===== config.mk =====
export PLATFORM = ihp-sg13g2
export DESIGN_NAME = axi_ip_rx
export DESIGN_NICKNAME = d
export VERILOG_FILES = /design/src/rtl/axi_ip_rx.sv
export SDC_FILE = /design/constraint.sdc
export NUM_CORES = 1
export LEC_CHECK = 0
export ABC_AREA = 1
export BUFFER_PORTS_ARGS = -buffer_cell sg13g2_buf_2
export CAP_MARGIN = 40
export CORE_MARGIN = 20
export CORE_UTILIZATION = 41
export CTS_BUF_LIST = sg13g2_buf_4 sg13g2_buf_8
export DETAILED_ROUTE_END_ITERATION = 16
export PLACE_DENSITY = 0.71
export RECOVER_POWER = 100
export SKIP_CTS_REPAIR_TIMING = 1
export SLEW_MARGIN = 10
export SYNTH_ARGS = -nofsm -noshare
export SYNTH_HDL_FRONTEND = slang
export SYNTH_SLANG_ARGS = --single-unit

===== constraint.sdc =====
create_clock -name clk -period 1.6 [get_ports clk]
set_input_delay 0.16 -clock clk [delete_from_list [all_inputs] [get_ports clk]]
set_output_delay 0.16 -clock clk [all_outputs]
set_load 0.005 [all_outputs]

===== src/rtl/axi_ip_rx.sv =====
// IPv4 receive parser: validates the fixed 20-byte header and forwards the UDP payload with Ethernet padding trimmed.
// Optional header checksum verification is built when AXI_IP_RX_CHECKSUM_EN is defined.
module axi_ip_rx #(
    parameter logic [15:0] IP_MSB = 16'hc0a8,
    parameter logic [15:0] IP_LSB = 16'h0602
) (
    input  logic        clk,
    input  logic        aresetn,
    input  logic [7:0]  s_axis_tdata,
    input  logic        s_axis_tvalid,
    input  logic        s_axis_tlast,
    output logic        s_axis_tready,
    output logic [7:0]  m_axis_tdata,
    output logic        m_axis_tvalid,
    output logic        m_axis_tlast,
    output logic        m_axis_tuser,
    input  logic        m_axis_tready,
    output logic        ip_hdr_valid,
    output logic [31:0] ip_hdr_src_ip,
    output logic [31:0] ip_hdr_dst_ip,
    output logic [15:0] ip_hdr_length,
    output logic        ip_drop
);

    typedef enum logic [1:0] {HDR, PAYLOAD, DROP} state_t;

    state_t      state_reg;
    logic [4:0]  idx_reg;
    logic [15:0] total_len_reg;
    logic [15:0] rem_reg;
    logic [31:0] src_reg;
    logic [23:0] dst_hi_reg;
    logic        ver_ok_reg;
    logic        frag_bad_reg;
    logic        proto_ok_reg;

    logic        accept;
    logic [31:0] dst_full;
    logic        dst_ok;
    logic        csum_ok;
    logic        hdr_ok;

`ifdef AXI_IP_RX_CHECKSUM_EN
    logic [7:0]  csum_hi_reg;
    logic [15:0] csum_reg;
    logic [15:0] csum_next;

    function automatic logic [15:0] csum_add(input logic [15:0] a, input logic [15:0] b);
        logic [16:0] s;
        s = {1'b0, a} + {1'b0, b};
        return s[15:0] + {15'd0, s[16]};
    endfunction

    // Word completes on each odd index; index 1 starts a fresh sum.
    assign csum_next = csum_add((idx_reg == 5'd1) ? 16'd0 : csum_reg, {csum_hi_reg, s_axis_tdata});
    assign csum_ok   = (csum_next == 16'hffff);
`else
    assign csum_ok = 1'b1;
`endif

    assign accept   = s_axis_tvalid && s_axis_tready;
    assign dst_full = {dst_hi_reg, s_axis_tdata};
    assign dst_ok   = (dst_full == {IP_MSB, IP_LSB}) || (dst_full == 32'hffff_ffff);
    assign hdr_ok   = ver_ok_reg && (total_len_reg >= 16'd21) && !frag_bad_reg
                      && proto_ok_reg && dst_ok && csum_ok;

    // Payload path is a straight combinational pass-through while in PAYLOAD.
    always_comb begin
        s_axis_tready = 1'b1;
        m_axis_tdata  = s_axis_tdata;
        m_axis_tvalid = 1'b0;
        m_axis_tlast  = 1'b0;
        m_axis_tuser  = 1'b0;
        if (state_reg == PAYLOAD) begin
            s_axis_tready = m_axis_tready;
            m_axis_tvalid = s_axis_tvalid;
            m_axis_tlast  = (rem_reg == 16'd1) || s_axis_tlast;
            m_axis_tuser  = s_axis_tlast && (rem_reg > 16'd1);
        end
    end

    always_ff @(posedge clk) begin
        if (!aresetn) begin
            state_reg     <= HDR;
            idx_reg       <= 5'd0;
            total_len_reg <= 16'd0;
            rem_reg       <= 16'd0;
            src_reg       <= 32'd0;
            dst_hi_reg    <= 24'd0;
            ver_ok_reg    <= 1'b0;
            frag_bad_reg  <= 1'b0;
            proto_ok_reg  <= 1'b0;
            ip_hdr_valid  <= 1'b0;
            ip_hdr_src_ip <= 32'd0;
            ip_hdr_dst_ip <= 32'd0;
            ip_hdr_length <= 16'd0;
            ip_drop       <= 1'b0;
`ifdef AXI_IP_RX_CHECKSUM_EN
            csum_hi_reg   <= 8'd0;
            csum_reg      <= 16'd0;
`endif
        end else begin
            ip_drop <= 1'b0;
            case (state_reg)
                HDR: begin
                    if (accept) begin
                        case (idx_reg)
                            5'd0: begin
                                ver_ok_reg   <= (s_axis_tdata == 8'h45);
                                ip_hdr_valid <= 1'b0;
                            end
                            5'd2:  total_len_reg[15:8] <= s_axis_tdata;
                            5'd3:  total_len_reg[7:0]  <= s_axis_tdata;
                            5'd6:  frag_bad_reg <= s_axis_tdata[5] || (s_axis_tdata[4:0] != 5'd0);
                            5'd7:  frag_bad_reg <= frag_bad_reg || (s_axis_tdata != 8'd0);
                            5'd9:  proto_ok_reg <= (s_axis_tdata == 8'd17);
                            5'd12, 5'd13, 5'd14, 5'd15: src_reg <= {src_reg[23:0], s_axis_tdata};
                            5'd16, 5'd17, 5'd18: dst_hi_reg <= {dst_hi_reg[15:0], s_axis_tdata};
                            default: ;
                        endcase
`ifdef AXI_IP_RX_CHECKSUM_EN
                        if (!idx_reg[0])
                            csum_hi_reg <= s_axis_tdata;
                        else
                            csum_reg <= csum_next;
`endif
                        if (s_axis_tlast) begin
                            ip_drop <= 1'b1;
                            idx_reg <= 5'd0;
                        end else if (idx_reg == 5'd19) begin
                            idx_reg <= 5'd0;
                            if (hdr_ok) begin
                                state_reg     <= PAYLOAD;
                                rem_reg       <= total_len_reg - 16'd20;
                                ip_hdr_valid  <= 1'b1;
                                ip_hdr_src_ip <= src_reg;
                                ip_hdr_dst_ip <= dst_full;
                                ip_hdr_length <= total_len_reg - 16'd20;
                            end else begin
                                state_reg <= DROP;
                                ip_drop   <= 1'b1;
                            end
                        end else begin
                            idx_reg <= idx_reg + 5'd1;
                        end
                    end
                end
                PAYLOAD: begin
                    if (accept) begin
                        rem_reg <= rem_reg - 16'd1;
                        // Frame end wins; reaching the length first means padding follows.
                        if (s_axis_tlast)
                            state_reg <= HDR;
                        else if (rem_reg == 16'd1)
                            state_reg <= DROP;
                    end
                end
                DROP: begin
                    if (accept && s_axis_tlast)
                        state_reg <= HDR;
                end
                default: state_reg <= HDR;
            endcase
        end
    end

endmodule


===== ihp-sg13g2_excerpts/config.mk =====
# From ihp-sg13g2/config.mk (excerpt)
# The design's config.mk overrides what is set with ?=.
export DONT_USE_CELLS += \
sg13g2_lgcp_1 \
sg13g2_sighold \
sg13g2_slgcp_1 \
sg13g2_dfrbp_2
export MIN_ROUTING_LAYER    ?= Metal2
export MAX_ROUTING_LAYER    ?= Metal5

===== ihp-sg13g2_excerpts/tech.lef =====
# From ihp-sg13g2/lef/sg13g2_tech.lef (excerpt)
LAYER Metal2
  TYPE ROUTING ;
  DIRECTION VERTICAL ;
  PITCH 0.48 ;
  WIDTH 0.20 ;
END Metal2
LAYER Metal3
  TYPE ROUTING ;
  DIRECTION HORIZONTAL ;
  PITCH 0.42 ;
  WIDTH 0.20 ;
END Metal3
LAYER Metal4
  TYPE ROUTING ;
  DIRECTION VERTICAL ;
  PITCH 0.48 ;
  WIDTH 0.20 ;
END Metal4
LAYER Metal5
  TYPE ROUTING ;
  DIRECTION HORIZONTAL ;
  PITCH 0.42 ;
  WIDTH 0.20 ;
END Metal5
# From ihp-sg13g2/lef/sg13g2_stdcell.lef (excerpt)
SITE CoreSite
  CLASS CORE ;
  SIZE 0.48 BY 3.78 ;
END CoreSite

===== ihp-sg13g2_excerpts/setRC.tcl =====
# From ihp-sg13g2/setRC.tcl (excerpt)
# Resistance in kohm and capacitance in pF, per um of wire. Final timing uses extracted values instead.
set_layer_rc -layer Metal2 -resistance 2.53519E-03 -capacitance 1.69121E-04
set_layer_rc -layer Metal3 -resistance 1.54329E-03 -capacitance 1.82832E-04
set_layer_rc -layer Metal4 -resistance 6.31424E-04 -capacitance 1.66454E-04
set_layer_rc -layer Metal5 -resistance 6.84051E-04 -capacitance 8.57431E-05
set_wire_rc -signal -resistance 2.07259E-03 -capacitance 1.73072E-04
set_wire_rc -clock -resistance 2.48603E-03 -capacitance 1.44812E-04

===== ihp-sg13g2_excerpts/cells.lib =====
/* An excerpt, not the whole library; the values are those that the flow read. It holds, for a
   selection of cell families, the type with the most total area after synthesis. Some cells of the
   worst setup path after layout are included. Some of that path's arcs have their delay table, in
   full. Other cells, attributes and tables are omitted. */
/* ihp-sg13g2/lib/sg13g2_stdcell_typ_1p20V_25C.lib */
library (sg13g2_stdcell_typ_1p20V_25C) {
  delay_model : table_lookup;
  capacitive_load_unit (1,pf);
  leakage_power_unit : "1pW";
  time_unit : "1ns";
  voltage_unit : "1V";
  nom_temperature : 25;
  nom_voltage : 1.2;
  operating_conditions (sg13g2_stdcell_typ_1p20V_25C) {
    process : 1;
    temperature : 25;
    voltage : 1.2;
  }
  lu_table_template (TIMING_DELAY_7x7ds1) {
    variable_1 : input_net_transition;
    variable_2 : total_output_net_capacitance;
  }
  cell (sg13g2_a21oi_1) {
    area : 9.072;
    cell_leakage_power : 114.477;
    pin (Y) {
      direction : "output";
      function : "!((A1*A2)+B1)";
      max_capacitance : 0.3;
    }
    pin (A1) {
      direction : "input";
      capacitance : 0.00301392;
      rise_capacitance : 0.00298592;
      fall_capacitance : 0.00304192;
    }
    pin (A2) {
      direction : "input";
      capacitance : 0.00304949;
      rise_capacitance : 0.00309582;
      fall_capacitance : 0.00300316;
    }
    pin (B1) {
      direction : "input";
      capacitance : 0.00287829;
      rise_capacitance : 0.0029488;
      fall_capacitance : 0.00280779;
    }
  }
  cell (sg13g2_buf_1) {
    area : 7.2576;
    pin (X) {
      direction : "output";
      function : "A";
      max_capacitance : 0.3;
      timing () {
        related_pin : "A";
        timing_sense : positive_unate;
        timing_type : combinational;
        cell_fall (TIMING_DELAY_7x7ds1) {
          index_1 ("0.0186, 0.0966, 0.174, 0.3294, 0.6408, 1.263, 2.5074");
          index_2 ("0.001, 0.0234, 0.039, 0.0648, 0.108, 0.18, 0.3");
          values ( \
            "0.0526983, 0.107891, 0.142774, 0.200168, 0.296146, 0.455843, 0.722237", \
            "0.0854813, 0.142136, 0.177085, 0.234525, 0.330515, 0.491617, 0.756459", \
            "0.105421, 0.163464, 0.198522, 0.256115, 0.352066, 0.511884, 0.778005", \
            "0.132725, 0.194589, 0.229552, 0.287209, 0.383192, 0.54323, 0.809102", \
            "0.16867, 0.237272, 0.27227, 0.32979, 0.425438, 0.585066, 0.851331", \
            "0.212305, 0.292907, 0.329177, 0.387075, 0.482603, 0.641712, 0.908017", \
            "0.262584, 0.362418, 0.402889, 0.463657, 0.559591, 0.719389, 0.985341" \
          );
        }
      }
    }
    pin (A) {
      direction : "input";
      capacitance : 0.00226339;
      rise_capacitance : 0.00229273;
      fall_capacitance : 0.00223405;
    }
  }
  cell (sg13g2_dfrbpq_1) {
    area : 48.9888;
    cell_leakage_power : 510.516;
    pin (Q) {
      direction : "output";
      function : "IQ";
      max_capacitance : 0.3;
    }
    pin (CLK) {
      direction : "input";
      capacitance : 0.00276968;
      rise_capacitance : 0.00296935;
      fall_capacitance : 0.00253673;
    }
    pin (D) {
      direction : "input";
      capacitance : 0.00141962;
      rise_capacitance : 0.00140953;
      fall_capacitance : 0.00142972;
    }
    pin (RESET_B) {
      direction : "input";
      capacitance : 0.00508666;
      rise_capacitance : 0.00509659;
      fall_capacitance : 0.00507838;
    }
    ff (IQ,IQN) {
      clear : "RESET_B'";
      clocked_on : "CLK";
      next_state : "D";
    }
  }
  cell (sg13g2_nand2_1) {
    area : 7.2576;
    pin (Y) {
      direction : "output";
      function : "!(A*B)";
      max_capacitance : 0.3;
      timing () {
        related_pin : "B";
        timing_sense : negative_unate;
        timing_type : combinational;
        cell_fall (TIMING_DELAY_7x7ds1) {
          index_1 ("0.0186, 0.0966, 0.174, 0.3294, 0.6408, 1.263, 2.5074");
          index_2 ("0.001, 0.0234, 0.039, 0.0648, 0.108, 0.18, 0.3");
          values ( \
            "0.0350609, 0.128175, 0.191859, 0.297118, 0.473446, 0.766725, 1.25585", \
            "0.0596944, 0.16506, 0.229528, 0.335047, 0.5114, 0.805367, 1.2942", \
            "0.0739712, 0.196359, 0.264002, 0.370969, 0.547623, 0.84148, 1.33094", \
            "0.0923331, 0.247586, 0.323694, 0.43819, 0.618674, 0.913244, 1.40263", \
            "0.116725, 0.327295, 0.421046, 0.55329, 0.750662, 1.05624, 1.54838", \
            "0.151386, 0.445147, 0.56843, 0.735453, 0.970356, 1.31214, 1.83084", \
            "0.202186, 0.606791, 0.781096, 1.00635, 1.30755, 1.72415, 2.31785" \
          );
        }
      }
    }
    pin (A) {
      direction : "input";
      capacitance : 0.00288593;
      rise_capacitance : 0.00292764;
      fall_capacitance : 0.00284422;
    }
    pin (B) {
      direction : "input";
      capacitance : 0.00297812;
      rise_capacitance : 0.00309603;
      fall_capacitance : 0.0028602;
    }
  }
  cell (sg13g2_nor2_1) {
    area : 7.2576;
    cell_leakage_power : 82.9235;
    pin (Y) {
      direction : "output";
      function : "!(A+B)";
      max_capacitance : 0.3;
    }
    pin (A) {
      direction : "input";
      capacitance : 0.00304068;
      rise_capacitance : 0.00301218;
      fall_capacitance : 0.00306918;
    }
    pin (B) {
      direction : "input";
      capacitance : 0.00291906;
      rise_capacitance : 0.00299277;
      fall_capacitance : 0.00284534;
    }
  }
}

; Yosys cells after proc, flatten, opt, wreduce, memory -nomap -nowiden
; Cells that the tools add are included.
[word_totals]
ff_bits = 180
inputBits = 13
[op_classes]
bitwise_logic = 1
addsub = 3
eq_ne = 27
muxes = 29
reduce_logical = 32
magnitude_cmp = 2
[op_table]
columns = cell, count
row1 = 2-to-1 mux 16 bit, 5
row2 = "== test 32 bit, second input constant", 2
row3 = case mux 16 bit (2 select lines), 1
row4 = "== test 5 x 4 -> 1 bit, second input constant", 5
row5 = AND reduction 3 bit, 8
row6 = "== test 5 bit, second input constant", 4
row7 = "== test 16 x 1 -> 1 bit, second input constant", 1
row8 = "greater-or-equal comparator 16 x 5 -> 1 bit, second input constant", 1
row9 = "greater-than comparator 16 x 1 -> 1 bit, second input constant", 1
row10 = 2-to-1 mux 2 bit, 8
row11 = "subtractor 16 x 1 -> 16 bit, second input constant", 1
row12 = "subtractor 16 x 5 -> 16 bit, second input constant", 1
row13 = "!= test 2 bit, second input constant", 6
row14 = AND reduction 6 bit, 2
row15 = 2-to-1 mux 1 bit, 11
row16 = "== test 5 x 2 -> 1 bit, second input constant", 2
row17 = "== test 5 x 3 -> 1 bit, second input constant", 2
row18 = 2-to-1 mux 5 bit, 2
row19 = "== test 8 x 5 -> 1 bit, second input constant", 1
row20 = "== test 8 x 7 -> 1 bit, second input constant", 1
row21 = nonzero test 8 bit, 1
row22 = logical AND 1 bit, 7
row23 = case mux 2 bit (3 select lines), 1
row24 = "adder 5 x 1 -> 5 bit, second input constant", 1
row25 = 15 further kinds, 19

; Depth between registers and ports, before layout
[depth]
word_depth = 10
mapped_depth = 16
depth_no_buf = 13

; Least setup slack after synthesis
; OpenSTA, ideal clock, no wires.
[synth_path]
path_kind = register -> register
startpoint = reg state_reg[0]
endpoint = reg ip_hdr_dst_ip[13]
t_required_ps = 1469
arrival_ps = 1196
path_stages_with_launch = 13
n_path_buf = 2
path_slack_ps = 273
path_cell_list = dfrbpq_1 > nor2_2 > inv_2 > nor2_2 > nand2_2 > nor2_2 > inv_2 > nor2_2 > nand3_1 > buf_8 > nor2_2 > buf_8 > nor3_2
[synth_between]
elab_chain_len = 4
elab_cells_between_ends = 5
classes_between = eq/ne (1) / mux (1) / reduce/logical (3)
[synth_lines]
columns = element, line_no
row1 = "start, declared", 27  ; state_t state_reg;
row2 = "start signal, assigned", 84  ; state_reg <= HDR;
row3 = "start signal, assigned", 133  ; state_reg <= PAYLOAD;
row4 = "start signal, assigned", 140  ; state_reg <= DROP;
row5 = == test 2 x 1 -> 1 bit, 74  ; if (state_reg == PAYLOAD) begin
row6 = 2-to-1 mux 1 bit, 74
row7 = logical AND 1 bit, 61  ; assign accept = s_axis_tvalid && s_axis_tready;
row8 = AND reduction 5 bit (no source line) *, --
row9 = "end signal, assigned", 137  ; ip_hdr_dst_ip <= dst_full;
row10 = "end, declared", 20  ; output logic [31:0] ip_hdr_dst_ip,
; Mark *: on every way between the ends. The rest lies on a longest branch, timed or not.
; A chain may end at the register's enable or synchronous reset.

; Worst setup path in the final report
[layout_path]
startpoint = reg dst_hi_reg[5]
endpoint = reg ip_hdr_src_ip[12]
[layout_between]
elab_chain_len = 4
elab_cells_between_ends = 5
classes_between = eq/ne (2) / reduce/logical (3)
[layout_lines]
columns = element, line_no
row1 = "start, declared", 32  ; logic [23:0] dst_hi_reg;
row2 = "start signal, assigned", 118  ; 5'd16, 5'd17, 5'd18: dst_hi_reg <= {dst_hi_reg[15:0], s_axis_tdata};
row3 = == test 32 bit, 63  ; assign dst_ok = (dst_full == {IP_MSB, IP_LSB}) || (dst_full == 32'hffff_ffff);
row4 = logical OR 1 bit *, 63
row5 = logical AND 1 bit *, 65  ; && proto_ok_reg && dst_ok && csum_ok;
row6 = AND reduction 5 bit (no source line) *, --
row7 = "end signal, assigned", 136  ; ip_hdr_src_ip <= src_reg;
row8 = "end, declared", 19  ; output logic [31:0] ip_hdr_src_ip,
; Marks and branches as above.

; Cells and area after synthesis, for the excerpt's cell types
[synth_cells_by_type]
columns = cell_type, count, total_area_um2
row1 = dfrbpq_1, 180, 8818.0
row2 = nor2_1, 175, 1270.1
row3 = a21oi_1, 116, 1052.4
row4 = nand2_1, 93, 675.0
row5 = buf_1, 46, 333.8
row6 = types not in the excerpt (22), 408, 3704.9
row7 = total, 1018, 15854.2

; Slew, load and delay along the final worst setup path
; Loads are pin plus wire capacitance. Wire resistance can move a delay away from a plain table lookup.
[layout_launch]
path_kind = register -> register
launch_clock_arrival_ns = 0.3060
[layout_path_arcs]
columns = cell_type, pins, edges, wire_delay_in_ns, input_slew_ns, load_pF, arc_delay_ns
row1 = dfrbpq_1, CLK->Q, rise->rise, 0.0000, 0.0283, 0.0208, 0.2184
row2 = nand2_1, B->Y, rise->fall, 0.0004, 0.0915, 0.0037, 0.0709
row3 = nor2_1, B->Y, fall->rise, 0.0000, 0.0422, 0.0040, 0.0607
row4 = nand2_1, B->Y, rise->fall, 0.0000, 0.0543, 0.0035, 0.0572
row5 = nor2_1, B->Y, fall->rise, 0.0000, 0.0377, 0.0059, 0.0704
row6 = nand2_1, B->Y, rise->fall, 0.0001, 0.0712, 0.0043, 0.0667
row7 = nand2_1, B->Y, fall->rise, 0.0000, 0.0426, 0.0099, 0.0618
row8 = nand2_1, A->Y, rise->fall, 0.0002, 0.0552, 0.0090, 0.0775
row9 = inv_1, A->Y, fall->rise, 0.0001, 0.0663, 0.0060, 0.0499
row10 = nand3_1, A->Y, rise->fall, 0.0000, 0.0401, 0.0133, 0.1277
row11 = buf_8, A->X, fall->fall, 0.0002, 0.1361, 0.0565, 0.1322
row12 = buf_8, A->X, fall->fall, 0.0021, 0.0394, 0.0499, 0.0899
row13 = buf_1, A->X, fall->fall, 0.0012, 0.0335, 0.0238, 0.1153
row14 = nor2_1, B->Y, fall->rise, 0.0002, 0.0800, 0.0081, 0.0987
row15 = nor3_1, B->Y, rise->fall, 0.0001, 0.0910, 0.0019, 0.0563
[layout_path_end]
arrival_ns = 1.6641
t_required_ns = 1.7875
path_slack_ns = 0.1233

==> results.md <==
* Share of the clock period used by the worst path at 92.29%
* P_leak at 1214 nW
* Synth cell types at 27
* Switching power as a share of total power at 15.45%
* Count of inserted tapcells at 0
* Maximum number of pins on one net before global-route repair at 17
* Fmax achieved at 677.2 MHz
* Pre-CTS setup slack at approximately 0.017 ns
* Die Span Y at 236.6 um
* Total core area at 37,850 um2
* FF-to-FF End: ip_hdr_src_ip[12]$_SDFFE_PN0P_
* Count of pins on the block boundary at 107
* Number of antenna violations at the first check in global routing at 0
* Fraction of layout instances using a drive strength above 1 at 10.52%
* Critical path class: flip-flop to flip-flop
* Post-synthesis instance total at ~1,000
* Actual transition at the worst max-transition pin at between 0.3 and 0.4 ns
* Clock Skews at approximately 0.009 ns
* Post-detail-place hpwl at 24.51 mm
* Internal at ~0.0084 W
* Gate power share at under 10%
* R2r worst-path depth at 14
* Antenna diode count at 0
* DIE WIDTH at between 200 and 250 um
* Worst setup EP type: flip-flop
* Total via count after detailed routing at 7,430
* DR WL Metal4 at between 700 and 800 um
* Startpoint of the most critical hold path: s_axis_tdata[3]
* WL/cell at 21.99 um
* GR Overflow Total at 0
* Final setup violating endpoints at 0
* Cell types with the highest counts after synthesis: dfrbpq_1, nor2_1, inv_1
* Total clock sinks at 180
* Root Buffer Master: buf_8
* Buffers on Ports at 106
* Top cells by area, synth: dfrbpq_1, nor2_1, a21oi_1
* Synth warn at 1
* Top FF cell, synth: dfrbpq_1
* Crit path time final at approximately 1.5 ns
* Cells after DPL at 1,350
* Cell area after synthesis at between 15,000 and 20,000 um2
* Mapped Avg Cell Area at 15.57 um2
* Switching power at 0.001542 W
* Starting density of the core at a little over two fifths
* Worst-case register-to-register setup slack at around 0.12 ns
* Run status: finished, violations left
* Summed negative setup slack over all endpoints at 0 ns
* Final slew viol count at 0
* Nature of the critical path startpoint: flip-flop
* Proportion of netlist area held by the largest area contributor at between 50% and 60%
* Violations in the final reports: max-fanout violations
* Unrepaired setup endpoints after global routing: true
* Critical path arrival at around 1.7 ns
* WL Metal3 at 13.82 mm
* Number of H-tree levels at 5
* Number of routed nets with antenna violations at 0
* Final Hold Fails at 0
* Max-slew headroom at between 80% and 90%
* Max-fanout violation count at 1
* Detailed-route DRC error count at 0
* Launch point of the critical path: dst_hi_reg[5]$_SDFFE_PN0P_
* Overall die area at 56,000 um2
* Peak supply drop at roughly 12 mV
* Required time of the worst setup path at around 1.8 ns
* Weighted congestion reported at the end of routability-driven placement at just under 0.5
* Worst setup path end: ip_hdr_src_ip[12]$_SDFFE_PN0P_
* Part of the total power dissipated in the clock network at a little over a third
* First-pass GRT wire length at 49.05 mm
* Fin worst setup slack at 0.1233 ns
* Reg power frac at roughly three fifths
* Post-detailed-route via-to-cell ratio at 5.210
* Detailed Route WL at around 31 mm
* Worst skew pair latency at 0.31 ns
* R2R Path Start: dst_hi_reg[5]$_SDFFE_PN0P_
* Max FO, Critical Path at 8
* Core Rows at slightly above 50
* Max Cap Violations at 0
* Most frequent cell after synthesis: dfrbpq_1
* Post-route Metal2 wirelength at roughly 17 mm
* Number of buffers created by CTS at between 40 and 50
* Number of non-filler instances in the completed layout at approximately 1,400
* TritonCTS clock tree: done
* Clk buf depth at 3
* Clock Pin Slew Worst Setup and Hold Paths at about 0.030 ns
* Number of global-route vias before repair at between 7,000 and 8,000
* Worst hold-check path type: primary input to flip-flop
* Post-route core utilization at a little over half
* Flip-flop and latch count after synthesis at 180
* Portion of the post-synthesis area used by sequential elements at 55.62%
* Ratio of total power to cell area at between 500 and 600 nW/um2
* GRT Overall Usage at around 7.5%
* Final-stage net count at between 1,000 and 1,500
* Detailed-routing iteration count for the pre-antenna-repair pass at 4
* Number of DRC markers after the initial detailed-route iteration at ~320
* Area growth from synthesis to final layout at 24.87%
* Leading area contributor after synthesis: dfrbpq_1
==> stage by stage <==
stage | power [W] | hold slack, ns | instance area, um2
global route | 0.01027 | 0.1027 | 19800
global placement | 0.006419 | 0.2749 | 18540
detailed placement | 0.006422 | 0.2802 | 18540
CTS | 0.01003 | 0.09768 | 19760
floorplan | 0.006336 | 0.2643 | 17150
finish | 0.009984 | 0.1281 | 19800
==> cell usage in the layout (no fill, tap or decap), types with 2 or more instances in the layout <==
| cell | netlist | layout |
|---|---|---|
| nand2b_1 | 6 | 5 |
| nor3_1 | 62 | 60 |
| inv_2 | 2 | 3 |
| nor2_1 | 175 | 168 |
| nand4_1 | 8 | 8 |
| buf_8 | 7 | 64 |
| tiehi | 1 | 180 |
| nand2_2 | 2 | 7 |
| buf_2 | 9 | 24 |
| buf_1 | 46 | 197 |
| inv_1 | 121 | 132 |
| o21ai_1 | 96 | 96 |
| nor3_2 | 22 | 24 |
| buf_4 | 12 | 6 |
| a22oi_1 | 2 | 2 |
| and2_1 | 2 | 2 |
| a21oi_1 | 116 | 115 |
| nand3_1 | 23 | 23 |
| nor2_2 | 7 | 14 |
| xnor2_1 | 11 | 11 |
| dfrbpq_2 | 0 | 4 |
| nor4_1 | 5 | 4 |
| nor2b_1 | 7 | 7 |
| nand2_1 | 93 | 88 |
| dfrbpq_1 | 180 | 176 |
==> power groups by stage <==
stage                     Combinational, W  Clock [W]  Sequential (W)
after floorplan                   0.000173          0         0.00616
after global placement            0.000256          0         0.00616
after detailed placement          0.000258          0         0.00616
after CTS                         0.000260    0.00366         0.00611
after global routing              0.000305    0.00386         0.00610
final                             0.000266    0.00361         0.00611
==> layout make-up <==
type / instances / area, um2
tie cells: 180 / 1306
fillers: 2235 / 18050
inverters: 124 / 693.1
repair buffers: 242 / 2088
multi-input cells: 639 / 5663
clock buffers: 49 / 1156
clock inverters: 12 / 65.32
flip-flops and latches: 180 / 8825
==> how the worst min path moves through the flow <==
stage | to | slack (ns) | cells past startpoint
after floorplan | rem_reg[13]$_SDFFE_PN0P_ | 0.26 | 2
after global placement | rem_reg[13]$_SDFFE_PN0P_ | 0.27 | 2
after detailed placement | rem_reg[13]$_SDFFE_PN0P_ | 0.28 | 2
after CTS | ver_ok_reg$_SDFFE_PN0P_ | 0.1 | 4
after global routing | ver_ok_reg$_SDFFE_PN0P_ | 0.10 | 4
final | ver_ok_reg$_SDFFE_PN0P_ | 0.13 | 4
==> worst max-delay path, cell delays in order, from the launching register on <==
cell,delay [ns]
dfrbpq_1,0.22
nand2_1,0.07
nor2_1,0.06
nand2_1,0.06
nor2_1,0.07
nand2_1,0.07
nand2_1,0.06
nand2_1,0.08
inv_1,0.05
nand3_1,0.13
buf_8,0.13
buf_8,0.09
buf_1,0.12
nor2_1,0.10
nor3_1,0.06
==> logic make-up (layout without fill, tap and decap cells) <==
kind of cell	Yosys count	after routing	share of synthesized area [%]
buffers and inverters	198	427	9.121
AOI/OAI and AO/OA	215	215	12.35
xor gates and xnor gates	12	12	1.099
DFF	180	180	55.62
and+or+nand+nor	412	412	21.77
other	1	180	0.04578
==> routing by layer <==
metal | part of all wire [%] | GRT usage [%] | up-vias
Metal5 | 0.0032 | 0 | -
Metal4 | 2.4 | 0 | 2
Metal3 | 44 | 12.21 | 133
Metal2 | 54 | 18.25 | 3240
Metal1 | - | - | 4055
No activity file was read; power rests on OpenSTA's default activity.
